File: src/rtl/load_store_unit_if.sv
// Core-request, memory-request/response and completion signals of the
// load/store unit, bundled so the LSU and its environment share one port.
interface load_store_unit_if #(
    parameter int XLEN = 32
);
    localparam int STRB_W = XLEN / 8;

    logic              i_Valid_1;
    logic              o_Ready_1;
    logic              i_Load_1;
    logic              i_Store_1;
    logic              i_LoadUnsigned_1;
    logic [1:0]        i_LoadStoreWidth_2;
    logic [XLEN-1:0]   i_Addr_XLEN;
    logic [XLEN-1:0]   i_StoreData_XLEN;
    logic              o_MemReqValid_1;
    logic              i_MemReqReady_1;
    logic [XLEN-1:0]   o_MemAddr_XLEN;
    logic              o_MemWrite_1;
    logic [XLEN-1:0]   o_MemWData_XLEN;
    logic [STRB_W-1:0] o_MemStrb;
    logic              i_MemRspValid_1;
    logic [XLEN-1:0]   i_MemRData_XLEN;
    logic              i_MemRspErr_1;
    logic              o_Done_1;
    logic [XLEN-1:0]   o_LoadData_XLEN;
    logic              o_Misaligned_1;
    logic              o_BusErr_1;
    logic              o_Busy_1;

    // LSU side
    modport slave (
        input  i_Valid_1, i_Load_1, i_Store_1, i_LoadUnsigned_1, i_LoadStoreWidth_2,
        input  i_Addr_XLEN, i_StoreData_XLEN, i_MemReqReady_1,
        input  i_MemRspValid_1, i_MemRData_XLEN, i_MemRspErr_1,
        output o_Ready_1, o_MemReqValid_1, o_MemAddr_XLEN, o_MemWrite_1,
        output o_MemWData_XLEN, o_MemStrb, o_Done_1, o_LoadData_XLEN,
        output o_Misaligned_1, o_BusErr_1, o_Busy_1
    );

    // Core plus memory side (the environment driving the LSU)
    modport master (
        output i_Valid_1, i_Load_1, i_Store_1, i_LoadUnsigned_1, i_LoadStoreWidth_2,
        output i_Addr_XLEN, i_StoreData_XLEN, i_MemReqReady_1,
        output i_MemRspValid_1, i_MemRData_XLEN, i_MemRspErr_1,
        input  o_Ready_1, o_MemReqValid_1, o_MemAddr_XLEN, o_MemWrite_1,
        input  o_MemWData_XLEN, o_MemStrb, o_Done_1, o_LoadData_XLEN,
        input  o_Misaligned_1, o_BusErr_1, o_Busy_1
    );
endinterface

File: src/rtl/load_store_unit.sv
// Single-outstanding load/store unit: latches one core request, checks
// alignment, issues one memory transaction with lane strobes and replicated
// store data, then extracts/extends the load result and reports completion.
module load_store_unit #(
    parameter int XLEN = 32
) (
    input logic               i_Clk_1,
    input logic               i_Rstn_1,
    load_store_unit_if.slave  bus
);
    localparam int STRB_W = XLEN / 8;
    localparam int OFF_W  = $clog2(STRB_W);

    typedef enum logic [1:0] {S_IDLE, S_REQ, S_RSP, S_DONE} state_e;

    state_e            state_q, state_d;
    logic [XLEN-1:0]   addr_q, addr_d;
    logic [XLEN-1:0]   wdata_q, wdata_d;
    logic [STRB_W-1:0] strb_q, strb_d;
    logic              write_q, write_d;
    logic              zext_q, zext_d;
    logic [1:0]        width_q, width_d;
    logic              done_q, done_d;
    logic              mis_q, mis_d;
    logic              berr_q, berr_d;
    logic [XLEN-1:0]   load_data_q, load_data_d;

    // Doubleword on a 32-bit unit, or an address not a multiple of the size.
    function automatic logic misaligned(input logic [2:0] a, input logic [1:0] width);
        logic [2:0] amask;
        amask = 3'((4'd1 << width) - 4'd1);
        return ((width == 2'b11) && (XLEN == 32)) || (|(a & amask));
    endfunction

    // Contiguous byte enables starting at the address lane.
    function automatic logic [STRB_W-1:0] lane_strobe(input logic [OFF_W-1:0] off,
                                                       input logic [1:0] width);
        logic [STRB_W-1:0] r;
        int lo, hi;
        lo = int'(off);
        hi = lo + (1 << width);
        for (int i = 0; i < STRB_W; i++) r[i] = (i >= lo) && (i < hi);
        return r;
    endfunction

    // Store datum of the access size repeated across every byte lane.
    function automatic logic [XLEN-1:0] replicate(input logic [XLEN-1:0] data,
                                                   input logic [1:0] width);
        logic [XLEN-1:0] r;
        int sz;
        sz = 1 << width;
        for (int i = 0; i < STRB_W; i++) r[i*8 +: 8] = data[(i & (sz - 1))*8 +: 8];
        return r;
    endfunction

    // Shift the addressed lane down, keep size bytes, sign- or zero-extend.
    function automatic logic [XLEN-1:0] extract(input logic [XLEN-1:0] rdata,
                                                 input logic [OFF_W-1:0] off,
                                                 input logic [1:0] width,
                                                 input logic zext);
        logic [XLEN-1:0] sh, mask, r;
        int nb;
        sh = rdata >> {off, 3'b000};
        nb = 8 << width;
        if (nb > XLEN) nb = XLEN;
        for (int i = 0; i < XLEN; i++) mask[i] = (i < nb);
        r = sh & mask;
        if (!zext && sh[nb-1]) r = r | ~mask;
        return r;
    endfunction

    // Next-state and next-output computation for the request FSM.
    always_comb begin
        state_d     = state_q;
        addr_d      = addr_q;
        wdata_d     = wdata_q;
        strb_d      = strb_q;
        write_d     = write_q;
        zext_d      = zext_q;
        width_d     = width_q;
        done_d      = 1'b0;
        mis_d       = mis_q;
        berr_d      = berr_q;
        load_data_d = load_data_q;
        case (state_q)
            S_IDLE: begin
                if (bus.i_Valid_1 && (bus.i_Load_1 || bus.i_Store_1)) begin
                    addr_d  = bus.i_Addr_XLEN;
                    write_d = bus.i_Store_1 && !bus.i_Load_1;
                    zext_d  = bus.i_LoadUnsigned_1;
                    width_d = bus.i_LoadStoreWidth_2;
                    wdata_d = replicate(bus.i_StoreData_XLEN, bus.i_LoadStoreWidth_2);
                    strb_d  = lane_strobe(bus.i_Addr_XLEN[OFF_W-1:0], bus.i_LoadStoreWidth_2);
                    if (misaligned(bus.i_Addr_XLEN[2:0], bus.i_LoadStoreWidth_2)) begin
                        state_d     = S_DONE;
                        done_d      = 1'b1;
                        mis_d       = 1'b1;
                        berr_d      = 1'b0;
                        load_data_d = '0;
                    end else begin
                        state_d = S_REQ;
                    end
                end
            end
            S_REQ: begin
                if (bus.i_MemReqReady_1) state_d = S_RSP;
            end
            S_RSP: begin
                if (bus.i_MemRspValid_1) begin
                    state_d     = S_DONE;
                    done_d      = 1'b1;
                    mis_d       = 1'b0;
                    berr_d      = bus.i_MemRspErr_1;
                    load_data_d = (bus.i_MemRspErr_1 || write_q) ? '0 :
                                  extract(bus.i_MemRData_XLEN, addr_q[OFF_W-1:0], width_q, zext_q);
                end
            end
            default: state_d = S_IDLE;
        endcase
    end

    // State and registered outputs; reset drops any transaction in flight.
    always_ff @(posedge i_Clk_1 or negedge i_Rstn_1) begin
        if (!i_Rstn_1) begin
            state_q     <= S_IDLE;
            addr_q      <= '0;
            wdata_q     <= '0;
            strb_q      <= '0;
            write_q     <= 1'b0;
            zext_q      <= 1'b0;
            width_q     <= 2'b00;
            done_q      <= 1'b0;
            mis_q       <= 1'b0;
            berr_q      <= 1'b0;
            load_data_q <= '0;
        end else begin
            state_q     <= state_d;
            addr_q      <= addr_d;
            wdata_q     <= wdata_d;
            strb_q      <= strb_d;
            write_q     <= write_d;
            zext_q      <= zext_d;
            width_q     <= width_d;
            done_q      <= done_d;
            mis_q       <= mis_d;
            berr_q      <= berr_d;
            load_data_q <= load_data_d;
        end
    end

    assign bus.o_Ready_1       = (state_q == S_IDLE);
    assign bus.o_Busy_1        = (state_q != S_IDLE);
    assign bus.o_MemReqValid_1 = (state_q == S_REQ);
    assign bus.o_MemAddr_XLEN  = addr_q;
    assign bus.o_MemWrite_1    = write_q;
    assign bus.o_MemWData_XLEN = wdata_q;
    assign bus.o_MemStrb       = strb_q;
    assign bus.o_Done_1        = done_q;
    assign bus.o_LoadData_XLEN = load_data_q;
    assign bus.o_Misaligned_1  = mis_q;
    assign bus.o_BusErr_1      = berr_q;
endmodule

File: src/flat_wrapper.sv
// flat-port wrapper written by rule: the top's interface ports become plain ports
module load_store_unit_flat 
#(
    parameter int XLEN = 32
)
  (i_Clk_1, i_Rstn_1, bus_i_Valid_1, bus_i_Load_1, bus_i_Store_1, bus_i_LoadUnsigned_1, bus_i_LoadStoreWidth_2, bus_i_Addr_XLEN, bus_i_StoreData_XLEN, bus_i_MemReqReady_1, bus_i_MemRspValid_1, bus_i_MemRData_XLEN, bus_i_MemRspErr_1, bus_o_Ready_1, bus_o_MemReqValid_1, bus_o_MemAddr_XLEN, bus_o_MemWrite_1, bus_o_MemWData_XLEN, bus_o_MemStrb, bus_o_Done_1, bus_o_LoadData_XLEN, bus_o_Misaligned_1, bus_o_BusErr_1, bus_o_Busy_1);
  load_store_unit_if #(.XLEN(XLEN)) bus_i ();
  input logic i_Clk_1;
  input logic i_Rstn_1;
  input wire logic [$bits(bus_i.i_Valid_1)-1:0] bus_i_Valid_1;
  input wire logic [$bits(bus_i.i_Load_1)-1:0] bus_i_Load_1;
  input wire logic [$bits(bus_i.i_Store_1)-1:0] bus_i_Store_1;
  input wire logic [$bits(bus_i.i_LoadUnsigned_1)-1:0] bus_i_LoadUnsigned_1;
  input wire logic [$bits(bus_i.i_LoadStoreWidth_2)-1:0] bus_i_LoadStoreWidth_2;
  input wire logic [$bits(bus_i.i_Addr_XLEN)-1:0] bus_i_Addr_XLEN;
  input wire logic [$bits(bus_i.i_StoreData_XLEN)-1:0] bus_i_StoreData_XLEN;
  input wire logic [$bits(bus_i.i_MemReqReady_1)-1:0] bus_i_MemReqReady_1;
  input wire logic [$bits(bus_i.i_MemRspValid_1)-1:0] bus_i_MemRspValid_1;
  input wire logic [$bits(bus_i.i_MemRData_XLEN)-1:0] bus_i_MemRData_XLEN;
  input wire logic [$bits(bus_i.i_MemRspErr_1)-1:0] bus_i_MemRspErr_1;
  output wire logic [$bits(bus_i.o_Ready_1)-1:0] bus_o_Ready_1;
  output wire logic [$bits(bus_i.o_MemReqValid_1)-1:0] bus_o_MemReqValid_1;
  output wire logic [$bits(bus_i.o_MemAddr_XLEN)-1:0] bus_o_MemAddr_XLEN;
  output wire logic [$bits(bus_i.o_MemWrite_1)-1:0] bus_o_MemWrite_1;
  output wire logic [$bits(bus_i.o_MemWData_XLEN)-1:0] bus_o_MemWData_XLEN;
  output wire logic [$bits(bus_i.o_MemStrb)-1:0] bus_o_MemStrb;
  output wire logic [$bits(bus_i.o_Done_1)-1:0] bus_o_Done_1;
  output wire logic [$bits(bus_i.o_LoadData_XLEN)-1:0] bus_o_LoadData_XLEN;
  output wire logic [$bits(bus_i.o_Misaligned_1)-1:0] bus_o_Misaligned_1;
  output wire logic [$bits(bus_i.o_BusErr_1)-1:0] bus_o_BusErr_1;
  output wire logic [$bits(bus_i.o_Busy_1)-1:0] bus_o_Busy_1;
  assign bus_i.i_Valid_1 = bus_i_Valid_1;
  assign bus_i.i_Load_1 = bus_i_Load_1;
  assign bus_i.i_Store_1 = bus_i_Store_1;
  assign bus_i.i_LoadUnsigned_1 = bus_i_LoadUnsigned_1;
  assign bus_i.i_LoadStoreWidth_2 = bus_i_LoadStoreWidth_2;
  assign bus_i.i_Addr_XLEN = bus_i_Addr_XLEN;
  assign bus_i.i_StoreData_XLEN = bus_i_StoreData_XLEN;
  assign bus_i.i_MemReqReady_1 = bus_i_MemReqReady_1;
  assign bus_i.i_MemRspValid_1 = bus_i_MemRspValid_1;
  assign bus_i.i_MemRData_XLEN = bus_i_MemRData_XLEN;
  assign bus_i.i_MemRspErr_1 = bus_i_MemRspErr_1;
  assign bus_o_Ready_1 = bus_i.o_Ready_1;
  assign bus_o_MemReqValid_1 = bus_i.o_MemReqValid_1;
  assign bus_o_MemAddr_XLEN = bus_i.o_MemAddr_XLEN;
  assign bus_o_MemWrite_1 = bus_i.o_MemWrite_1;
  assign bus_o_MemWData_XLEN = bus_i.o_MemWData_XLEN;
  assign bus_o_MemStrb = bus_i.o_MemStrb;
  assign bus_o_Done_1 = bus_i.o_Done_1;
  assign bus_o_LoadData_XLEN = bus_i.o_LoadData_XLEN;
  assign bus_o_Misaligned_1 = bus_i.o_Misaligned_1;
  assign bus_o_BusErr_1 = bus_i.o_BusErr_1;
  assign bus_o_Busy_1 = bus_i.o_Busy_1;
  load_store_unit #(.XLEN(XLEN)) u_core (.i_Clk_1(i_Clk_1), .i_Rstn_1(i_Rstn_1), .bus(bus_i));
endmodule
File: config.mk
export PLATFORM = ihp-sg13g2
export DESIGN_NAME = load_store_unit_flat
export DESIGN_NICKNAME = d
export VERILOG_FILES = /design/src/rtl/load_store_unit_if.sv /design/src/rtl/load_store_unit.sv /design/src/flat_wrapper.sv
export SDC_FILE = /design/constraint.sdc
export NUM_CORES = 1
export LEC_CHECK = 0
export BUFFER_PORTS_ARGS = -buffer_cell sg13g2_buf_2
export CAP_MARGIN = 20
export CORE_AREA = 18 18 176 179
export CTS_CLUSTER_DIAMETER = 150
export CTS_CLUSTER_SIZE = 5
export DETAILED_ROUTE_END_ITERATION = 10
export DIE_AREA = 0 0 194 197
export PLACE_DENSITY = 0.73
export SYNTH_ARGS = -nofsm -noshare
export SYNTH_HDL_FRONTEND = slang
export SYNTH_SLANG_ARGS = --single-unit
File: constraint.sdc
create_clock -name i_Clk_1 -period 2.1 [get_ports i_Clk_1]
set_clock_uncertainty 0.05 [all_clocks]
set_input_delay 0.21 -clock i_Clk_1 [delete_from_list [all_inputs] [get_ports i_Clk_1]]
set_output_delay 0.21 -clock i_Clk_1 [all_outputs]
set_load 0.01 [all_outputs]
# [Yosys cells after proc, flatten, opt, wreduce, memory -nomap -nowiden]
# Index checks and enable logic that the tools add are counted.
[op_classes] addsub=4 n_mul=0 n_div=0 magnitude_cmp=41 eq_ne=7 shift=7 mux=29 n_bitwise=4 n_reduce_logical=18
[op_table] operator="$lt 6x32->1 const A" count=16
[op_table] operator="$lt 5x32->1 const A" count=8
[op_table] operator="$mux 32" count=8
[op_table] operator="$lt 3x32->1 const A" count=4
[op_table] operator="$lt 4x32->1 const A" count=4
[op_table] operator="$lt 1x32->1 const A" count=2
[op_table] operator="$lt 2x32->1 const A" count=2
[op_table] operator="$pmux 32 s2" count=1
[op_table] operator="$shiftx 32x6->8" count=2
[op_table] operator="$add 3x32->32" count=1
[op_table] operator="$and 32x32->32" count=1
[op_table] operator="$gt 32x7->1 const B" count=1
[op_table] operator="$lt 32x7->1 const B" count=1
[op_table] operator="$not 32->32" count=1
[op_table] operator="$or 32x32->32" count=1
[op_table] operator="$shiftx 32x5->8" count=1
[op_table] operator="$shl 1x2->32 const A" count=1
[op_table] operator="$shl 4x2->32 const A" count=1
[op_table] operator="$shr 32x5->32" count=1
[op_table] operator="$sub 32x2->32 const B" count=1
[op_table] operator="$mux 1" count=11
[op_table] operator="$mux 2" count=4
[op_table] operator="$logic_and 1x1->1" count=6
[op_table] operator="$pmux 1 s2" count=3
[op_table] operator="other kinds (20)" count=28
[totals] reg_bits=109 latch_bits=0 mem_bits_rw=0 romBits=0 in_bits=107 output_inout_bits=107 elab_cells=121 mem_count=0

# [Longest topological paths before layout]
# Gate-level depths: netlist of run 1.
[depth] ltp_word=14 depth_mapped=8 ltp_nobuf=5

# [Worst setup path before layout of run 1]
# OpenSTA, ideal clock, no wires.
[synth_timing] path_type="register to register" start="reg u_core.state_q[1]" end="reg u_core.berr_q, in the netlist u_core.bus.o_BusErr_1" setup_time_ns=0.122 arrival_ns=0.956 required_ns=1.928 setup_slack_ns=0.972 stages_incl_launch_ff=8 n_path_buf=3 period_less_slack_ns=1.128 cell_sequence="dfrbpq_1 > buf_16 > or2_1 > buf_4 > or4_1 > buf_4 > nand2_2 > mux2_1"
[synth_between] elab_chain_cells=3 word_cells_on_any_way=8 classes_between="eq/ne: 4; mux: 1; reduce/logical: 3"
[synth_lines] element="start, declared" line="load_store_unit.sv:16" rtl="state_e state_q, state_d;"
[synth_lines] element="start signal, assigned" line="load_store_unit.sv:137" rtl="state_q <= state_d;"
[synth_lines] element="$eq 2x2->1 / $logic_not 2->1 (equally long branches)" line="load_store_unit.sv:85" rtl="case (state_q)"
[synth_lines] element="$ne 2x2->1 (no source line) (tied with other cells)"
[synth_lines] element="$reduce_and 4->1 (no source line)"
[synth_lines] element="end signal, assigned" line="load_store_unit.sv:146" rtl="berr_q <= berr_d;"
[synth_lines] element="end, declared" line="load_store_unit.sv:25" rtl="logic berr_q, berr_d;"
# Several ways; a longest one is shown, not always the timed one.
# A chain may end at the register's enable or synchronous reset.

# [Worst setup path after layout of run 1]
[layout_timing] start="reg u_core.addr_q[1], in the netlist u_core.bus.o_MemAddr_XLEN[1]" end="reg u_core.load_data_q[12], in the netlist u_core.bus.o_LoadData_XLEN[12]"
[layout_between] elab_chain_cells=9 word_cells_on_any_way=11 classes_between="shift: 1; mux: 7; bitwise: 2; reduce/logical: 1"
[layout_lines] element="start, declared" line="load_store_unit.sv:17" rtl="logic [XLEN-1:0] addr_q, addr_d;"
[layout_lines] element="start signal, assigned" line="load_store_unit.sv:138" rtl="addr_q <= addr_d;"
[layout_lines] element="$shr 32x5->32 (*)" line="load_store_unit.sv:63" rtl="sh = rdata >> {off, 3'b000};"
[layout_lines] element="$bmux 1 s5" line="load_store_unit.sv:68" rtl="if (!zext && sh[nb-1]) r = r | ~mask;"
[layout_lines] element="$mux 1 (not written as such) (2 in a row)" line="load_store_unit.sv:68"
[layout_lines] element="$logic_and 1x1->1" line="load_store_unit.sv:68"
[layout_lines] element="$mux 32 (*)" line="load_store_unit.sv:68"
[layout_lines] element="$mux 32 (*)" line="load_store_unit.sv:114" rtl="load_data_d = (bus.i_MemRspErr_1 || write_q) ? '0 :"
[layout_lines] element="$mux 32 (*)" line="load_store_unit.sv:109" rtl="if (bus.i_MemRspValid_1) begin"
[layout_lines] element="$pmux 32 s2 (*)" line="load_store_unit.sv:85"
[layout_lines] element="end signal, assigned" line="load_store_unit.sv:147" rtl="load_data_q <= load_data_d;"
[layout_lines] element="end, declared" line="load_store_unit.sv:26" rtl="logic [XLEN-1:0] load_data_q, load_data_d;"
# Every way passes the cells marked *; elsewhere a longest branch is shown, timed or not. The select of a mux whose other input is x is not followed.

==> summary.md, run 1 <==
| Metric | Value |
|---|---|
| Status | finished with violations |
| Failing checks | fanout limit |
| R2R Path Start | u_core.bus.o_MemAddr_XLEN[1] |
| Clock buffer depth | 2 |
| Max-Cap Viols | 0 |
| R2r endpoint | u_core.bus.o_LoadData_XLEN[12] |
| Initial Util | around two fifths |
| CP Data Arrival Time | ~1600 ps |
| Most frequent cells in the layout | buf_2, dfrbpq_1, mux2_1, nand3_1, buf_1 |
| R2R setup slack | 630 ps |
| Hold Buf Count CTS | 0 |
| Hold Path Depth | 2 |
| Synthesized flop and latch total | between 100 and 150 |
| Area post-placement | around 12000 um^2 |
| Initial antenna violation count | 0 |
| Via density | around 5.7 |
| CTS tree | built |
| Storage cell area | 5340 um^2 |
| Max IR drop VDD | 4535 uV |
| Startpoint Class | flop |
| Static leakage power | between 800 and 900 nW |
| Post-CTS setup repair buffer count | 0 |
| Crit path required time | 2220 ps |
| Root Driver | buf_8 |
| Min Tclk post-route | 1467 ps |
| Final hold viol count | 0 |
| Final net count | between 800 and 900 |
| Global-route wire length before repair | ~34000 um |
| Synth Warn # | 1 |
| GRT Resource Usage Total | between 7 and 8% |
| RSZ-0062 raised after global routing | false |
| ANT nets after route | 0 |
| Vias after detailed routing | about 4300 |
| Sequential fraction of the synthesis area | 54.74% |
| R2R depth | 7 |
| Total wire length | ~23000 um |
| FMAX | about 680 MHz |
| HPWL after DPL | about 19000 um |
| Grt total ovfl | 0 |
| Mapped Area | around 10000 um^2 |
| Ant diodes | 0 |
| Die Area | roughly 38000 um^2 |
| H-tree depth | 4 |
| Pre-Repair DR Iteration Count | 4 |
| P per Cell Area | ~700 nW/um^2 |
| Worst-path maximum fanout | 8 |
| CTS Sinks | ~110 |
| Fin area | roughly 12000 um^2 |
| Cell count after synthesis | 507 |
| Num CTS Buffers | 17 |
| Initial DRC count | 233 |
| # fillers | roughly 1500 |
| Final period util | between 60% and 70% |
| Synth Area per Inst | 19.24 um^2 |
| Die Y-Extent | 197 um |
| PortBufs | 213 |
| Num rows | 42 |
| Routed WL per cell | ~30 um |
| Setup violations, final | 0 |
| Hold Path Sink | u_core.bus.o_MemWrite_1 |
| Slew headroom | between 80% and 90% |
| Area Growth Syn to Fin | 26.91% |
| Core ar. | ~25000 um^2 |
| Max Slew Vio Count | 0 |
| Worst Max-Slew Pin Slew | between 300 and 400 ps |
| HP Start | bus_i_Load_1 |
| Pins over their fanout limit | 1 |
| Final GP Congestion | 0.6036 |
| Die Wd | 194 um |
| Multi-input logic area | 3799 um^2 |
| Share of cells above drive strength 1 | approximately a third |
| Final setup TNS | 0 ps |
| CP Class | flop to flop |
| Num ports | around 210 |
| Post-cts sizing count | 0 |
| Syn_nets | 614 |
| Min-delay worst type | primary input to flop |
| Most common cell after layout, fill and taps aside | buf_2 |
| Detailed-route DRC error count | 0 |
| Well-Tap Cells | 0 |
| Clock-pin slew on the worst setup and hold paths | around 30 ps |
| Largest net degree at the start of global routing | 17 |
| Worst skew pair latency | 300 ps |
| Number of global-route vias before repair | 4777 |
| Yosys cell types | 32 |
| Crit end category | flop |
[synthesized netlist by cell type (all sizes together)]
| library cell | count | area (um^2) |
|---|---|---|
| nor2b | 29 | 263.1 |
| nand4 | 1 | 10.89 |
| or2 | 9 | 81.65 |
| nor3 | 7 | 70.76 |
| or4 | 1 | 14.52 |
| xor2 | 1 | 14.52 |
| and4 | 1 | 14.52 |
| buf | 40 | 540.7 |
| nor2 | 5 | 39.92 |
| o21ai | 39 | 353.8 |
| a22oi | 10 | 108.5 |
| a21o | 4 | 50.80 |
| nor4 | 2 | 43.55 |
| nand2b | 18 | 174.2 |
| nand3 | 69 | 626.0 |
| nand2 | 46 | 337.5 |
| dfrbpq | 109 | 5340 |
| inv | 14 | 76.20 |
| a21oi | 27 | 244.9 |
| mux4 | 1 | 38.10 |
| and2 | 3 | 27.22 |
| or3 | 1 | 12.70 |
| mux2 | 70 | 1272 |
[routing by layer]
layer / track usage, % / routed length (um) / part of all wire [%] / vias up
Metal3: 14.41 / 11510 / 50 / 57
Metal1: - / - / - / 2352
Metal5: 0 / 16 / 0.070 / -
Metal2: 17.72 / 11170 / 49 / 1937
Metal4: 0.06832 / 300 / 1.3 / 2
[worst max-delay path, cell delays in order, from the launching register on]
cell and delay, ps:
dfrbpq_1 260, buf_1 220, buf_1 200, buf_1 160
mux2_1 190, a22oi_1 100, nand2b_1 90, nand3_1 70
[logic make-up after synthesis]
kind of cell | Yosys count | share of synthesized area, %
and+or+nand+nor | 192 | 17.59
xor gates and xnor gates | 1 | 0.1488
DFF | 109 | 54.74
buffers and inverters | 54 | 6.323
AOI/OAI and AO/OA | 80 | 7.770
muxes | 71 | 13.43
[worst max path at each step]
stage	endpoint	from	slack [ps]
after global placement	u_core.bus.o_MemAddr_XLEN[31]	bus_i_Load_1	660
after floorplan	u_core.bus.o_BusErr_1	u_core.state_q[1]	970
after CTS	u_core.bus.o_LoadData_XLEN[12]	u_core.bus.o_MemAddr_XLEN[1]	650
final	u_core.bus.o_LoadData_XLEN[12]	u_core.bus.o_MemAddr_XLEN[1]	630
after detailed placement	u_core.bus.o_MemAddr_XLEN[17]	bus_i_Load_1	620
after global routing	u_core.bus.o_LoadData_XLEN[28]	u_core.bus.o_MemAddr_XLEN[1]	500
[per-stage QoR]
step / worst slack, ps / hold slack [ps] / instances / power (mW) / utilization (%)
2_1_floorplan: 972.1 / 232.0 / 507 / 5.979 / -
3_3_place_gp: 658.9 / 223.3 / 744 / 6.988 / 46.47
3_5_place_dp: 619.4 / 228.5 / 744 / 7.035 / 46.47
4_1_cts: 647.5 / 16.05 / 764 / 8.772 / 49.54
5_1_grt: 499.6 / 11.09 / 764 / 9.106 / 49.54
6_report: 632.6 / 27.55 / 764 / 8.689 / 49.54
[area by class of cell]
cell class,instances,share of cell area [%]
Clock buffer,17,6.052
Multi-Input combinational cell,344,30.69
Inverter,14,0.6155
Timing Repair Buffer,277,19.39
Sequential cell,109,43.13
Clock inverter,3,0.1319
[power by group]
group	switching, mW	internal [mW]
clock network	0.571	1.14
registers	0.375	4.15
logic	1.16	1.29
total	2.11	6.58
[registers in the layout, indices dropped and copies added (netlist names), 2 cells and up]
| signal | count |
|---|---|
| u_core.bus.o_MemStrb | 4 |
| u_core.width_q | 2 |
| u_core.bus.o_MemAddr_XLEN | 32 |
| u_core.bus.o_MemWData_XLEN | 32 |
| u_core.state_q | 2 |
| u_core.bus.o_LoadData_XLEN | 32 |
No activity file was read; power rests on OpenSTA's default activity.
==> run 2, diff against run 1 <==
--- a/config.mk
+++ b/config.mk
@@ -5,14 +5,15 @@
 export SDC_FILE = /design/constraint.sdc
 export NUM_CORES = 1
 export LEC_CHECK = 0
+export ABC_AREA = 1
 export BUFFER_PORTS_ARGS = -buffer_cell sg13g2_buf_2
 export CAP_MARGIN = 20
-export CORE_AREA = 18 18 176 179
+export CORE_AREA = 18 18 174 177
 export CTS_CLUSTER_DIAMETER = 150
 export CTS_CLUSTER_SIZE = 5
 export DETAILED_ROUTE_END_ITERATION = 10
-export DIE_AREA = 0 0 194 197
-export PLACE_DENSITY = 0.73
+export DIE_AREA = 0 0 192 195
+export PLACE_DENSITY = 0.76
 export SYNTH_ARGS = -nofsm -noshare
 export SYNTH_HDL_FRONTEND = slang
 export SYNTH_SLANG_ARGS = --single-unit
==> constraint.sdc (replaced) <==
create_clock -name i_Clk_1 -period 1.3 [get_ports i_Clk_1]
set_clock_uncertainty 0.05 [all_clocks]
set_input_delay 0.13 -clock i_Clk_1 [delete_from_list [all_inputs] [get_ports i_Clk_1]]
set_output_delay 0.13 -clock i_Clk_1 [all_outputs]
set_load 0.01 [all_outputs]
==> run 2 against run 1 <==
Against the previous run: the run still ends with fanout limit unresolved; wire length up 5.3%; critical endpoint is now u_core.bus.o_MemAddr_XLEN[11]; largest cell class unchanged; critical path depth down 1; combinational power up 69%; highest routed layer unchanged; total power up 59%; final area up 8.6%; non-clock buffer count up 75.
==> summary.md, run 2 <==
| Metric | Value |
|---|---|
| Startpoint Class | flop |
| Clock buffer depth | 2 |
| Worst Max-Slew Pin Slew | roughly 230 ps |
| Cell count after synthesis | 572 |
| Num rows | between 40 and 50 |
| P per Cell Area | ~1000 nW/um^2 |
| Number of global-route vias before repair | 5180 |
| Max IR drop VDD | roughly 11000 uV |
| Worst skew pair latency | between 200 and 300 ps |
| Max-Cap Viols | 0 |
| Num CTS Buffers | 17 |
| Setup violations, final | 0 |
| Sw Share | 26.17% |
| Dominant cells by area after synthesis | dfrbpq_1, nand2_1, mux2_1 |
| Vias after detailed routing | roughly 5000 |
| Clock network power share | 20.0% |
| Most frequent cells in the layout | buf_2, nand2_1, dfrbpq_1, o21ai_1, buf_1 |
| Synth Area per Inst | about 17 um^2 |
| Total wire length | between 20000 and 25000 um |
| H-tree depth | 4 |
| Post-place setup slack | about 19 ps |
| Yosys top cell by area | dfrbpq_1 |
| ANT nets after route | 0 |
| Global-route wire length before repair | 36040 um |
| Routed WL per cell | about 27 um |
| Yosys cell types | 25 |
| P_sw | 3.615 mW |
| Max Slew Vio Count | 0 |
| CP Class | flop to flop |
| Num ports | around 210 |
| Worst-path maximum fanout | 8 |
| Via density | roughly 5.4 |
| Ant diodes | 0 |
| Crit path required time | 1430 ps |
| Die Wd | ~190 um |
| Mapped Area | ~9600 um^2 |
| Crit end category | flop |
| Initial antenna violation count | 0 |
| Status | finished with violations |
| Min-delay worst type | primary input to flop |
| PortBufs | roughly 210 |
| Min Tclk post-route | 1219 ps |
| Pre-Repair DR Iteration Count | 4 |
| Most common cell in the netlist | nand2_1 |
| R2R setup slack | about 81 ps |
| CP Data Arrival Time | 1350 ps |
| Detailed-route DRC error count | 0 |
| Synth Warn # | 1 |
| Largest net degree at the start of global routing | 17 |
| Initial Util | roughly 40% |
| Static leakage power | roughly 770 nW |
| CTS Sinks | 109 |
| CTS tree | built |
| Final net count | a little over 1000 |
| Setup ws final | a little over 80 ps |
| Most common cell after layout, fill and taps aside | buf_2 |
| Final period util | 93.75% |
| Pins over their fanout limit | 1 |
| HPWL after DPL | roughly 19000 um |
| Grt total ovfl | 0 |
| Die Area | 37440 um^2 |
| Core ar. | between 20000 and 25000 um^2 |
| Root Driver | buf_8 |
| Primary FF master, synth | dfrbpq_1 |
| Well-Tap Cells | 0 |
| Slew headroom | between 90% and 100% |
| GRT Resource Usage Total | 8.515% |
| Pint | approximately 10 mW |
| Clock-pin slew on the worst setup and hold paths | about 30 ps |
| Post-synth top area share | 55.71% |
| Logic gate share of total power | 30.1% |
| FMAX | 820.5 MHz |
| Failing checks | fanout limit |
| Die Y-Extent | about 200 um |
| Share of cells above drive strength 1 | just under 30% |
| Area Growth Syn to Fin | 40.30% |
| Seq pwr share | 49.9% |
| Synthesized flop and latch total | roughly 110 |
| Syn_nets | 679 |
| Top cells by count, synth | nand2_1, dfrbpq_1, o21ai_1 |
| Initial DRC count | 203 |
| Sequential fraction of the synthesis area | 55.71% |
| Final GP Congestion | between 0.5 and 0.6 |
| Final hold viol count | 0 |
| RSZ-0062 raised after global routing | false |
| Final setup TNS | 0 ps |
-- run 2: changes by cell type in the layout (fill, tap and decap cells not counted), sizes merged, moves of 33 or more --
cell / delta
dlygate4sd3: +50
inv: +53
mux2: -34
nand2: +83
nand3: -44
o21ai: +33
-- run 2: path summary, 6_finish.rpt --
| check | startpoint | endpoint | cells past startpoint |
|---|---|---|---|
| worst max-delay path | u_core.state_q[0] | u_core.bus.o_MemAddr_XLEN[11] | 6 |
| worst min-delay path | bus_i_LoadStoreWidth_2[0] | u_core.width_q[0] | 3 |
| worst max register to register | u_core.state_q[0] | u_core.bus.o_MemAddr_XLEN[11] | 6 |
| worst min register to register | u_core.bus.o_LoadData_XLEN[1] | u_core.bus.o_LoadData_XLEN[1] | 2 |
| max in group asynchronous | i_Rstn_1 | u_core.state_q[0] | 3 |
| min in group asynchronous | i_Rstn_1 | u_core.bus.o_MemWData_XLEN[15] | 1 |
-- run 2: final cells by class --
cell class / count / area, um^2
multi-input combinational: 362 / 3466
clock buffer: 17 / 749.3
clock inverter: 3 / 16.33
fill: 1301 / 10650
timing repair buffer: 352 / 3480
sequential: 109 / 5343
inverter: 67 / 393.7
-- run 2: worst max-delay path: stages, from the launching register on --
cell	delay, ps
dfrbpq_1	230
nor2_2	80
nand2_2	70
buf_1	100
buf_4	120
buf_1	220
mux2_1	220
-- run 2: power by group through the flow --
stage | sequential, mW | combinational, mW | clock [mW]
after floorplan | 7.05 | 2.12 | 0
after global placement | 6.91 | 3.94 | 0
after detailed placement | 6.91 | 4.03 | 0
after CTS | 6.90 | 4.10 | 2.81
after global routing | 7.01 | 4.57 | 2.93
final | 6.90 | 4.15 | 2.76
-- run 2: routing by layer --
layer | routed length, um | GRT usage (%) | vias up
Metal1 | - | - | 2635
Metal2 | 12660 | 20.38 | 2165
Metal3 | 11050 | 14.24 | 98
Metal4 | 489 | 0 | 3
Metal5 | 12 | 0 | -
-- run 2: through the flow --
| stage | util, % | power (mW) | instances | hold slack (ps) | area, um^2 |
|---|---|---|---|---|---|
| 5_1_grt | 55.80 | 14.52 | 910 | 7.762 | 13450 |
| 4_1_cts | 55.34 | 13.81 | 900 | 10.96 | 13340 |
| 2_1_floorplan | - | 9.174 | 572 | 177.0 | 9585 |
| 3_5_place_dp | 48.77 | 10.94 | 830 | 231.0 | 11760 |
| 6_report | 55.80 | 13.81 | 910 | 22.76 | 13450 |
| 3_3_place_gp | 48.77 | 10.85 | 830 | 229.8 | 11760 |
-- run 2: kinds of logic (layout without fill, tap and decap cells) --
logic type             count (synthesis)  count (layout)  synth area share (%)
DFF                                  109             109                 55.71
buffers and inverters                101             439                 8.253
muxes                                 36              36                 6.815
and+or+nand+nor                      186             186                 15.09
AOI/OAI and AO/OA                    140             140                 14.13
-- run 2: timing repair --
item                                    4_1_cts  5_1_grt
hold buffers                                 50        0
hold endpoints to repair                     49        0
setup buffers                                 0       10
endpoints found under the setup margin        0       39
gates resized for setup                       0       12
==> run 3, diff against run 2 <==
--- a/config.mk
+++ b/config.mk
@@ -14,6 +14,7 @@
 export DETAILED_ROUTE_END_ITERATION = 10
 export DIE_AREA = 0 0 192 195
 export PLACE_DENSITY = 0.76
+export RECOVER_POWER = 50
 export SYNTH_ARGS = -nofsm -noshare
 export SYNTH_HDL_FRONTEND = slang
 export SYNTH_SLANG_ARGS = --single-unit
==> run 3 against run 2 <==
Against the previous run: the run still ends with fanout limit unresolved; clock power about the same; worst hold slack worse by 0.60 ps; non-clock buffer count unchanged; first-iteration DRC count down 12%; sequential share of layout area up 0.34 points; die area unchanged; setup slack better by 3.8 ps; via count up 0.94%; clock-buffer cell count unchanged; total power down 1.1%; largest power group unchanged.
==> summary.md, run 3 (synthesized netlist as in run 2, its figures left out) <==
| Metric | Value |
|---|---|
| Core ar. | 24100 um^2 |
| Detailed-route DRC error count | 0 |
| Num CTS Buffers | 17 |
| Number of global-route vias before repair | ~5200 |
| Die Y-Extent | slightly below 200 um |
| Inst Count DP | 830 |
| Final period util | 93.45% |
| PortBufs | 213 |
| Worst skew pair latency | slightly below 300 ps |
| Die Area | about 37000 um^2 |
| Num rows | 41 |
| Clock buffer depth | 2 |
| Finished Layout Cells | 910 |
| Crit-path slowest cell | dfrbpq_1 |
| Final setup TNS | 0 ps |
| Crit path required time | 1430 ps |
| Min Tclk post-route | around 1200 ps |
| Initial Util | 39.77% |
| Die Wd | ~190 um |
| CP most frequent cell | buf_1 |
| Seq pwr share | 50.4% |
| Area Growth Syn to Fin | 39.13% |
| Worst path top cell family by delay | buffers and inverters |
| Routed WL per cell | about 27 um |
| Ant diodes | 0 |
| Status | finished with violations |
| Num ports | 214 |
| CTS Sinks | 109 |
| Global-route wire length before repair | roughly 36000 um |
| Worst-path maximum fanout | 8 |
| Max-Cap Viols | 0 |
| Sw Share | between 20% and 30% |
| Worst Max-Slew Pin Slew | about 230 ps |
| Final net count | approximately 1000 |
| Initial DRC count | ~180 |
| DR WL Metal4 | approximately 570 um |
| P per Cell Area | 1025 nW/um^2 |
| CTS tree | built |
| Pre-Repair DR Iteration Count | 4 |
| Failing checks | fanout limit |
| Root Driver | buf_8 |
| Metal3 wire len | between 10000 and 15000 um |
| Total wire length | ~24000 um |
| CP Data Arrival Time | about 1300 ps |
| Pins over their fanout limit | 1 |
| Clock-pin slew on the worst setup and hold paths | roughly 30 ps |
| Via density | 5.436 |
| Setup violations, final | 0 |
| Max IR drop VDD | ~18000 uV |
| Share of cells above drive strength 1 | between 20% and 30% |
| Grt total ovfl | 0 |
| Slew headroom | around 91% |
| HPWL after DPL | 19240 um |
| GRT Resource Usage Total | under 10% |
| Initial antenna violation count | 0 |
| CP Class | flop to flop |
| Worst path bufs/invs | 3 |
| Final hold viol count | 0 |
| Pint | 10.06 mW |
| Startpoint Class | flop |
| ANT nets after route | 0 |
| Max Slew Vio Count | 0 |
| Critical-path cell list | nor2_2 -> nand2_2 -> buf_1 -> buf_4 -> buf_1 -> mux2_1 |
| Clock network power share | between 20 and 25% |
| WL Metal2 | ~12000 um |
| Well-Tap Cells | 0 |
| Vias after detailed routing | between 4000 and 5000 |
| Logic gate share of total power | between 20% and 30% |
| RSZ-0062 raised after global routing | false |
| Static leakage power | 770.8 nW |
| Crit end category | flop |
| Largest net degree at the start of global routing | 17 |
| Most frequent cells in the layout | buf_2, buf_1, nand2_1, dfrbpq_1, o21ai_1 |
| FMAX | approximately 820 MHz |
| P_sw | between 3 and 4 mW |
| Final GP Congestion | approximately 0.6 |
| Slowest cell delay on critical path | 230 ps |
| Min-delay worst type | primary input to flop |
| H-tree depth | 4 |
| Most common cell after layout, fill and taps aside | buf_2 |
-- run 3: cell types whose count changed in the layout (fill, tap and decap cells not counted) --
cell	previous run	this run
buf_1	70	129
buf_2	226	168
buf_4	4	3
-- run 3: area by class of cell --
class                           count  area, um^2
Fill cell                        1338       10770
Timing Repair Buffer              352        3368
Clock inverter                      3       16.33
Sequential cell                   109        5343
Inverter                           67       393.7
Clock buffer                       17       749.3
Multi-Input combinational cell    362        3466
-- run 3: metal layers --
| layer | global-route usage (%) | vias to the layer above | part of all wire, % |
|---|---|---|---|
| Metal1 | - | 2639 | - |
| Metal2 | 20.38 | 2210 | 52 |
| Metal3 | 14.24 | 94 | 46 |
| Metal4 | 0 | 4 | 2.4 |
| Metal5 | 0 | - | 0.041 |
-- run 3: worst paths after layout --
path / startpoint / end / slack [ps] / depth (start not counted)
setup / recovery: u_core.state_q[0] / u_core.bus.o_MemAddr_XLEN[11] / 90 / 6
hold / removal: bus_i_LoadStoreWidth_2[0] / u_core.width_q[0] / 20 / 3
setup reg to reg: u_core.state_q[0] / u_core.bus.o_MemAddr_XLEN[11] / 90 / 6
hold reg to reg: u_core.bus.o_MemWData_XLEN[4] / u_core.bus.o_MemWData_XLEN[4] / 230 / 2
max in group asynchronous: i_Rstn_1 / u_core.bus.o_LoadData_XLEN[10] / 540 / 3
min in group asynchronous: i_Rstn_1 / u_core.bus.o_MemWData_XLEN[15] / 120 / 1
-- run 3: power groups by stage --
stage / Sequential (mW) / Combinational [mW] / Clock (mW)
floorplan: 7.05 / 2.12 / 0
global placement: 6.91 / 3.94 / 0
detailed placement: 6.91 / 4.03 / 0
CTS: 6.90 / 4.10 / 2.81
global route: 7.01 / 4.43 / 2.93
finish: 6.89 / 4.02 / 2.76
-- run 3: through the flow --
stage                     utilization, %  cell area [um^2]  hold WS (ps)  setup slack, ps  power, mW
final                              55.33             13340         22.15            85.10      13.67
after global routing               55.33             13340         10.32            12.47      14.37
after CTS                          55.34             13340         10.96            38.24      13.81
after detailed placement           48.77             11760         231.0            19.32      10.94
after global placement             48.77             11760         229.8            43.48      10.85
after floorplan                        -              9585         177.0            135.9      9.174
-- run 3: worst register-to-register path, stage delays in order, from the launching register on --
cell and delay (ps):
dfrbpq_1 230, nor2_2 80, nand2_2 70, buf_1 100
buf_4 120, buf_1 220, mux2_1 220
-- run 3: repair_timing --
item                                    4_1_cts  5_1_grt
hold buffers                                 50        0
endpoints found under the setup margin        0       39
hold endpoints to repair                     49        0
setup buffers                                 0       10
resized for setup                             0       12
